$ cat config.mk
export PLATFORM = ihp-sg13g2
export DESIGN_NAME = display_driver_rgb_pipe
export DESIGN_NICKNAME = d
export VERILOG_FILES = /design/src/rtl/display_driver_rgb_pipe.sv
export SDC_FILE = /design/constraint.sdc
export NUM_CORES = 1
export LEC_CHECK = 0
export BUFFER_PORTS_ARGS = -buffer_cell sg13g2_buf_2
export CAP_MARGIN = 30
export CORE_AREA = 30 30 93 96
export DETAILED_ROUTE_END_ITERATION = 12
export DIE_AREA = 0 0 123 126
export GPL_TIMING_DRIVEN = 0
export SLEW_MARGIN = 20
export SYNTH_ARGS = -nofsm -noshare
export SYNTH_HDL_FRONTEND = slang
export SYNTH_SLANG_ARGS = --single-unit
$ cat constraint.sdc
create_clock -name clk -period 1.35 [get_ports clk]
set_input_delay 0 -clock clk [delete_from_list [all_inputs] [get_ports clk]]
set_output_delay 0 -clock clk [all_outputs]
set_load 0.05 [all_outputs]
$ cat src/rtl/display_driver_rgb_pipe.sv
// Bit-plane extraction and delay pipeline for the LED panel RGB data pins.
// Selects one bit-plane of every colour channel and delays it pipe_length enabled edges.
module display_driver_rgb_pipe #(
    parameter int pipe_length = 2,
    parameter int segments    = 1,
    parameter int bitwidth    = 8,
    localparam int sel_w      = (bitwidth > 1) ? $clog2(bitwidth) : 1,
    localparam int chans      = 3 * segments
) (
    input  logic                         clk,
    input  logic                         rst,
    input  logic                         go,
    input  logic [sel_w-1:0]             select,
    input  logic [chans*bitwidth-1:0]    pixel,
    output logic [chans-1:0]             rgb
);

    logic [chans-1:0] in_bits;
    logic [chans-1:0] stage [pipe_length];

    always_comb begin
        in_bits = '0;
        for (int k = 0; k < chans; k++) begin
            logic [bitwidth-1:0] ch;
            ch = pixel[k*bitwidth +: bitwidth];
            in_bits[k] = ch[select];
        end
    end

    // select is used only here, so it is effectively sampled together with pixel
    always_ff @(posedge clk or negedge rst) begin
        if (!rst) begin
            for (int i = 0; i < pipe_length; i++) begin
                stage[i] <= '0;
            end
        end else if (go) begin
            stage[0] <= in_bits;
            for (int i = 1; i < pipe_length; i++) begin
                stage[i] <= stage[i-1];
            end
        end
    end

    assign rgb = stage[pipe_length-1];

endmodule

# Word-level counts from Yosys, hierarchy flattened
# Index checks and enable logic that the tools add are counted.
[word_totals]
elab_cells = 9
input_bits = 30
out_inout_bits = 3
ff_bits = 6
[classes]
mux = 6
n_lt_le_gt_ge = 1
[ops]
columns = ["operator", "n"]
rows = [
  ["1-bit binary-select mux with 3-bit select", 3],
  ["3-bit by 4-bit less-than comparator with 1-bit output (second input constant)", 1],
  ["1-bit 2-to-1 mux", 3],
]

# Longest topological paths before layout
# Gate-level depths: netlist of run 1.
[logic_depth]
depth_word = 2
depth_mapped = 4
mapped_depth_nobuf = 3

# Least setup slack after synthesis of run 1
# OpenSTA, ideal clock, no wires.
[synth_path]
kind = "input -> register"
start = "input select[2]"
end = "register stage[3] (netlist name)"
path_slack_ns = 0.734
stages = 4
arrival_ns = 0.495
n_path_buf = 1
cell_sequence = "buf_16 > mux2_1 > mux4_1 > mux2_1"
[synth_via]
elab_chain_len = 2
[synth_rtl]
columns = ["item", "line_no", "source"]
rows = [
  ["start, declared", "13", "input logic [sel_w-1:0] select,"],
  ["1-bit binary-select mux with 3-bit select", "26", "in_bits[k] = ch[select];"],
  ["1-bit 2-to-1 mux (implied by the code)", "26", ""],
  ["end signal, assigned by index", "39", "stage[i] <= stage[i-1];"],
  ["end, declared", "19", "logic [chans-1:0] stage [pipe_length];"],
]
# No other way between the ends. The select of a mux whose other input is x is not followed.
# A chain may end at the register's enable or synchronous reset.

# Final worst setup path of run 1
[layout_path]
start = "input select[2]"
end = "register stage[4] (netlist name)"
# The elaborated chain is that of the path after synthesis.

==> flow_metrics.tcl, run 1 <==
set metrics [dict create \
    cts-root-buf "buf_2" \
    synthTopCellsByArea "dfrbpq_1 (36%), mux2_1 (36%), mux4_1 (14%)" \
    hold_class "input pin to async pin" \
    setup_viol 0 \
    die_w_um 123 \
    tapCellCount 0 \
    cts_buffers 3 \
    maxSlewHeadroom_pct 91.54 \
    whs_ns 0.08206 \
    critical_path_arrival_ns 0.89 \
    path_cells "buf_2 -> buf_16 -> buf_1 -> mux2_1 -> mux4_1 -> mux2_1" \
    p_clk_share_pct 15.3 \
    power-per-cell-area_nw_per_um2 467.4 \
    synthesis.nets 62 \
    multi_input_area_sq_um 444.5 \
    timing.rr.start "stage[5]$_DFFE_PN0P_" \
    die_area_sq_um 15500 \
    cp-start-kind "input pin" \
    cpPeakStageDelay_ns 0.21 \
    synth_seq_cells 6 \
    cap_violations 0 \
    dp_slack_ns 0.3311 \
    rrSetupSlack_ns 0.95 \
    routedWlPerCell_um 33.40 \
    path_delay_family "multiplexers" \
    fin_ws_ns 0.4881 \
    end_kind "flip-flop" \
    min_period_over_period_pct 63.84 \
    core_sq_um 4010 \
    drt_wl_total_mm 2.238 \
    cts_resized 0 \
    p_sw_uw 113.3 \
    vias 353 \
    ant_nets 0 \
    clk_pin_slew_ns 0.04 \
    drcViolationCount 0 \
    clock_latency_ns 0.14 \
    netlist.area_leader.share_pct 36.16 \
    drv_fanout 0 \
    die_y_um 126 \
    dr.pass1.iters 2 \
    clock_skew_ns 0.0007010 \
    combPwrFrac_pct 29.6 \
    final_nets 99 \
    mappedNetlistArea_sq_um 812.9 \
    setup_tns_ns 0 \
    grt_util_all_layers_pct 1.978 \
    fillerInstances 284 \
    ys_seq_area_share_pct 36.16 \
    finalMaxSlewViolations 0 \
    worstMarginPinSlew_ns 0.2122 \
    synthCells 32 \
    clock-sinks 6 \
    syn_to_final_growth_pct 38.84 \
    antenna_cells 0 \
    cp-startpoint "select[2]" \
    grt_max_degree 9 \
    io_pins 33 \
    outcome "complete, no violations" \
    grt_pass1_vias 402 \
    slowest_stage "mux2_1" \
    cts_htree_levels 1 \
    avgSynthCellArea_sq_um 25.40 \
    seqPwrFrac_pct 55.1 \
    r2r_cells 1 \
    numPortBuffers 31 \
    ys_warn_count 1 \
    place.gp.congestion 0.5622 \
    yosysTopAreaCell "dfrbpq_1" \
    synth_cell_type_count 6 \
    rows 17 \
    drtIter0Drc 6 \
    swShare_pct 21.47 \
    antenna_found_initial 0 \
    critPathMostFrequentCell "mux2_1" \
    critPathBufInv 3 \
    seqCellArea_sq_um 293.9 \
    cts_tree "built" \
    p_leak_nw 186.0 \
    drive_above_1_share_pct 55.22 \
    grt_pass1_wl_mm 3.038 \
    finalHoldViolCount 0 \
    max-vdd-ir-drop_mv 1.974 \
    rsz0062_at_grt "false" \
    viasPerCell 5.269 \
    initial_core_util_pct 20.27 \
    post_cts.repair.setup_buffers 0 \
    p_int_uw 414.1 \
    path_class "input pin to flip-flop" \
    cts_hold_buf 0 \
    cts.path.max_buffers 2 \
    cp.required_ns 1.38 \
    finalCriticalPeriod_ns 0.8619 \
    rr_endpoint "rgb[2]$_DFFE_PN0P_" \
    max_freq_mhz 1160 \
    grt.overflow.total 0 \
    crit_path_max_fanout 8 \
]
## how the worst max path moves through the flow
stage / to / slack (ns) / cells past startpoint
2_1_floorplan: stage[3]$_DFFE_PN0P_ / 0.73 / 4
3_3_place_gp: stage[4]$_DFFE_PN0P_ / 0.58 / 5
3_5_place_dp: stage[4]$_DFFE_PN0P_ / 0.33 / 6
4_1_cts: stage[4]$_DFFE_PN0P_ / 0.48 / 6
5_1_grt: stage[5]$_DFFE_PN0P_ / 0.47 / 6
6_report: stage[4]$_DFFE_PN0P_ / 0.49 / 6
## cell usage after synthesis
cell,instances
buf_1,4
buf_16,1
dfrbpq_1,6
mux2_1,16
mux2_2,2
mux4_1,3
## stage by stage
step                area [sq um]  total power [mW]  cells  util, %
floorplan                  812.9            0.3945     32        -
CTS                         1129            0.5332     67    28.14
global placement            1094            0.4495     63    27.29
detailed placement          1101            0.4531     64    27.47
finish                      1129            0.5275     67    28.14
global route                1129            0.5499     67    28.14
## kinds of logic after synthesis
kind of cell	Yosys count	share of synthesized area, %
muxes	21	54.69
DFF	6	36.16
buffers and inverters	5	9.152
## layer usage
layer	track usage, %	up-vias	part of all wire [%]	routed length [um]
Metal1	-	197	-	-
Metal2	3.974	154	40	894
Metal3	3.917	2	60	1338
Metal4	0	0	0.22	5
Metal5	0	-	0	0
## state kept, by name, summed over array words and instances, names as in the netlist
name / count
rgb: 3
stage: 3
## cells in the final DEF, fill, tap and decap left out
master    count
mux2_1       16
buf_2        34
buf_1         5
mux2_2        2
buf_16        1
dfrbpq_1      6
mux4_1        3
## power by group through the flow
stage / registers, mW / logic [mW] / clock network [mW]
finish: 0.291 / 0.156 / 0.0808
global route: 0.294 / 0.165 / 0.0903
CTS: 0.292 / 0.159 / 0.0823
detailed placement: 0.295 / 0.158 / 0
global placement: 0.294 / 0.156 / 0
floorplan: 0.290 / 0.104 / 0
## area by class of cell
class	count	share of cell area, %
plain buffers	5	6.592
repair buffers	32	25.56
multi-input cells	21	39.39
clock buffers	3	2.412
flip-flops and latches	6	26.04
Power figures use the tool's default switching activity.
==> run 2, diff against run 1 <==
==> constraint.sdc (replaced) <==
create_clock -name clk -period 0.8 [get_ports clk]
set_input_delay 0 -clock clk [delete_from_list [all_inputs] [get_ports clk]]
set_output_delay 0 -clock clk [all_outputs]
set_load 0.05 [all_outputs]
==> run 2 against run 1 <==
Flip-flop and latch count unchanged. Routed wire length up 0.18%. Combinational power up 69%. Critical path depth unchanged. Clock power up 68%. Via count down 0.28%. Die area unchanged. Sequential share of layout area about the same. Highest routed layer is now Metal3.
==> flow_metrics.tcl, run 2 (synthesis results as in run 1) <==
set metrics [dict create \
    rr_endpoint "rgb[2]$_DFFE_PN0P_" \
    clock_latency_ns 0.14 \
    tapCellCount 0 \
    max-vdd-ir-drop_mv 1.761 \
    clk_pin_slew_ns 0.04 \
    final_cell_mix "buf_2 (35), mux2_1 (16), dfrbpq_1 (6)" \
    drt_wl_total_mm 2.242 \
    p_sw_uw 191.2 \
    routedWlPerCell_um 33.46 \
    drtIter0Drc 7 \
    die_area_sq_um 15500 \
    cp-start-kind "input pin" \
    finalHoldViolCount 0 \
    p_clk_share_pct 15.3 \
    grt_pass1_wl_mm 3.045 \
    ant_nets 0 \
    timing.rr.start "stage[5]$_DFFE_PN0P_" \
    drive_above_1_share_pct 56.72 \
    wl_metal2_um 893 \
    p_int_uw 699.2 \
    die_y_um 126 \
    rrSetupSlack_ns 0.40 \
    fillerInstances 283 \
    finalMaxSlewViolations 0 \
    finalPower_uw 890.6 \
    io_pins 33 \
    combPwrFrac_pct 29.6 \
    swShare_pct 21.47 \
    cts_tree "built" \
    place.gp.congestion 0.5622 \
    core_sq_um 4010 \
    end_kind "flip-flop" \
    cap_violations 0 \
    setup_viol 0 \
    power-per-cell-area_nw_per_um2 787.9 \
    rows 17 \
    cts-root-buf "buf_2" \
    rsz0062_at_grt "false" \
    dr.pass1.iters 2 \
    p_leak_nw 186.1 \
    drv_fanout 0 \
    path_class "input pin to flip-flop" \
    antenna_found_initial 0 \
    initial_core_util_pct 20.27 \
    route.metal3.wl_mm 1.348 \
    vias 352 \
    numPortBuffers 31 \
    grt_max_degree 9 \
    grt_pass1_vias 402 \
    hold_class "input pin to async pin" \
    maxSlewHeadroom_pct 93.58 \
    grt.overflow.total 0 \
    die_w_um 123 \
    critical_path_arrival_ns 0.80 \
    drcViolationCount 0 \
    cts.path.max_buffers 2 \
    antenna_cells 0 \
    r2r_cells 1 \
    cts_htree_levels 1 \
    wl_metal4_um 0 \
    max_freq_mhz 1292 \
    syn_to_final_growth_pct 39.06 \
    finalCriticalPeriod_ns 0.7742 \
    final_nets 99 \
    viasPerCell 5.254 \
    final_util_pct 28.19 \
    cts_hold_buf 0 \
    outcome "complete, no violations" \
    crit_path_max_fanout 8 \
    min_period_over_period_pct 96.78 \
    clock-sinks 6 \
    cp.required_ns 0.83 \
    grt_util_all_layers_pct 1.984 \
    clock_skew_ns 0.0007010 \
    final_common_cell "buf_2" \
    whs_ns 0.08206 \
    cts_buffers 3 \
    seqPwrFrac_pct 55.1 \
    worstMarginPinSlew_ns 0.1610 \
]
## run 2: cell types whose count changed in the layout (fill, tap and decap cells not counted)
cell | before | now
buf_1 | 5 | 4
buf_2 | 34 | 35
## run 2: power by group through the flow
stage	clock network (mW)	logic, mW	registers [mW]
floorplan	0	0.176	0.490
global placement	0	0.263	0.496
detailed placement	0	0.267	0.497
CTS	0.139	0.268	0.493
global route	0.152	0.279	0.497
finish	0.136	0.264	0.491
## run 2: layout make-up
class | count | area [sq um] | area share [%]
flip-flops and latches | 6 | 293.9 | 26.00
multi-input cells | 21 | 444.5 | 39.33
plain buffers | 5 | 74.39 | 6.581
repair buffers | 32 | 290.3 | 25.68
clock buffers | 3 | 27.22 | 2.408
## run 2: how the worst max path moves through the flow
stage,start,end,slack (ns),depth (start not counted)
final,select[2],stage[4]$_DFFE_PN0P_,0.03,6
after CTS,select[2],stage[4]$_DFFE_PN0P_,0.02,6
after global routing,select[2],stage[5]$_DFFE_PN0P_,0.01,6
after floorplan,select[2],stage[3]$_DFFE_PN0P_,0.18,4
after global placement,select[2],stage[4]$_DFFE_PN0P_,0.03,5
after detailed placement,select[2],stage[4]$_DFFE_PN0P_,-0.22,6
## run 2: timing repair
action                     4_1_cts  5_1_grt
setup endpoints to repair        3        0
setup buffers                    0        0
gates resized for setup          1        0
## run 2: worst max-delay path: stages
cell	delay [ns]
buf_2	0.09
buf_16	0.09
buf_2	0.13
mux2_1	0.19
mux4_1	0.19
mux2_1	0.11
## run 2: stage by stage
step	instance area (sq um)	instances	setup WS [ns]	setup TNS [ns]
floorplan	812.9	32	0.1836	0
global placement	1094	63	0.03343	0
detailed placement	1101	64	-0.2189	-0.6332
CTS	1130	67	0.02183	0
global route	1130	67	0.01040	0
finish	1130	67	0.02578	0
## run 2: metal layers
metal	part of all wire (%)	GRT usage [%]
Metal2	40	3.974
Metal5	0	0
Metal4	0	0
Metal3	60	3.940
==> run 3, diff against run 2 <==
--- a/config.mk
+++ b/config.mk
@@ -10,7 +10,6 @@
 export CORE_AREA = 30 30 93 96
 export DETAILED_ROUTE_END_ITERATION = 12
 export DIE_AREA = 0 0 123 126
-export GPL_TIMING_DRIVEN = 0
 export SLEW_MARGIN = 20
 export SYNTH_ARGS = -nofsm -noshare
 export SYNTH_HDL_FRONTEND = slang
==> run 3 against run 2 <==
First-iteration DRC count fell by 14%. Combinational power shrank 5%. Highest routed layer unchanged. Clock power hardly changed. Critical path type unchanged.
==> flow_metrics.tcl, run 3 (synthesis results as in run 1) <==
set metrics [dict create \
    outcome "complete, no violations" \
    fin_ws_ns 0.1951 \
    route.metal3.wl_mm 1.346 \
    critical_path_arrival_ns 0.63 \
    grt_pass1_wl_mm 2.930 \
    p_clk_share_pct 15.5 \
    grt_use_metal3_pct 3.895 \
    critPathBufInv 2 \
    drv_fanout 0 \
    r2r_cells 1 \
    clock_latency_ns 0.14 \
    antenna_cells 0 \
    max-vdd-ir-drop_mv 5.427 \
    whs_ns 0.08082 \
    clk_pin_slew_ns 0.04 \
    rows 17 \
    grt_pass1_vias 392 \
    fillerInstances 283 \
    numPortBuffers 32 \
    hold_class "input pin to async pin" \
    die_y_um 126 \
    p_leak_nw 186.9 \
    setup_tns_ns 0 \
    finalCriticalPeriod_ns 0.6049 \
    p_sw_uw 187.2 \
    antenna_found_initial 0 \
    crit_path_max_fanout 4 \
    vias 330 \
    initial_core_util_pct 20.27 \
    cts_htree_levels 1 \
    cap_violations 0 \
    die_area_sq_um 15500 \
    cts-root-buf "buf_2" \
    wl_metal2_um 895 \
    grt.overflow.total 0 \
    drtIter0Drc 6 \
    final_common_cell "buf_2" \
    cp.required_ns 0.83 \
    grt_max_degree 8 \
    clock-sinks 6 \
    core_sq_um 4010 \
    worstMarginPinSlew_ns 0.1172 \
    post_cts.repair.setup_buffers 0 \
    dp_cells 61 \
    grt_busiest_layer "Metal3" \
    cts.path.max_buffers 2 \
    drcViolationCount 0 \
    drt_wl_total_mm 2.241 \
    p_int_uw 689.6 \
    max_freq_mhz 1653 \
    seqPwrFrac_pct 56.0 \
    min_period_over_period_pct 75.61 \
    dr.pass1.iters 2 \
    critical_path_depth 5 \
    cp-start-kind "input pin" \
    power-per-cell-area_nw_per_um2 795.0 \
    path_cells "buf_2 -> buf_8 -> mux2_2 -> mux4_1 -> mux2_1" \
    setup_viol 0 \
    gr-usage-metal2_pct 3.765 \
    wl_metal4_um 0 \
    cpPeakStageDelay_ns 0.19 \
    slowest_stage "mux4_1" \
    final_nets 96 \
    rsz0062_at_grt "false" \
    grt_util_all_layers_pct 1.926 \
    end_kind "flip-flop" \
    maxSlewHeadroom_pct 95.33 \
    syn_to_final_growth_pct 35.71 \
    clock_skew_ns 0.001677 \
    final_cell_mix "buf_2 (35), mux2_1 (16), dfrbpq_1 (6)" \
    dp_slack_ns 0.04528 \
    finalMaxSlewViolations 0 \
    die_w_um 123 \
    cts_resized 0 \
    cts_tree "built" \
    ant_nets 0 \
    cp-startpoint "select[2]" \
    combPwrFrac_pct 28.5 \
    cts_hold_buf 0 \
    final_cells 64 \
    routedWlPerCell_um 35.02 \
    tapCellCount 0 \
    finalHoldViolCount 0 \
    timing.rr.start "rgb[2]$_DFFE_PN0P_" \
    io_pins 33 \
    final_util_pct 27.51 \
    drive_above_1_share_pct 60.94 \
    viasPerCell 5.156 \
    grtUsagemetal4_pct 0 \
    path_delay_family "multiplexers" \
    path_class "input pin to flip-flop" \
    swShare_pct 21.35 \
    cts_buffers 3 \
    place.gp.congestion 0.5585 \
]
==> run 3: path summary, 6_finish.rpt <==
| path | slack (ns) | to |
|---|---|---|
| setup / recovery | 0.20 | stage[5]$_DFFE_PN0P_ |
| hold / removal | 0.08 | rgb[1]$_DFFE_PN0P_ |
| setup reg to reg | 0.40 | rgb[2]$_DFFE_PN0P_ |
| hold reg to reg | 0.32 | rgb[0]$_DFFE_PN0P_ |
| max in group asynchronous | 0.70 | stage[5]$_DFFE_PN0P_ |
| min in group clk | 0.12 | stage[3]$_DFFE_PN0P_ |
==> run 3: stage by stage <==
step | power, mW | instance area (sq um)
4_1_cts | 0.8852 | 1103
2_1_floorplan | 0.6657 | 812.9
3_3_place_gp | 0.7465 | 1076
3_5_place_dp | 0.7519 | 1076
6_report | 0.8770 | 1103
5_1_grt | 0.9085 | 1103
==> run 3: routing by layer <==
metal	vias to the layer above	part of all wire (%)
Metal1	191	-
Metal2	139	40
Metal3	0	60
Metal4	0	0
Metal5	-	0
==> run 3: final cells by class <==
cell class	count	area (sq um)	area share, %
multi-input cells	21	444.5	40.30
repair buffers	34	337.5	30.59
flip-flops and latches	6	293.9	26.64
clock buffers	3	27.22	2.467
==> run 3: power by group through the flow <==
stage | logic, mW | clock network, mW | registers, mW
after global placement | 0.251 | 0 | 0.496
after floorplan | 0.176 | 0 | 0.490
after global routing | 0.263 | 0.149 | 0.497
after CTS | 0.254 | 0.137 | 0.494
final | 0.250 | 0.136 | 0.492
after detailed placement | 0.254 | 0 | 0.498
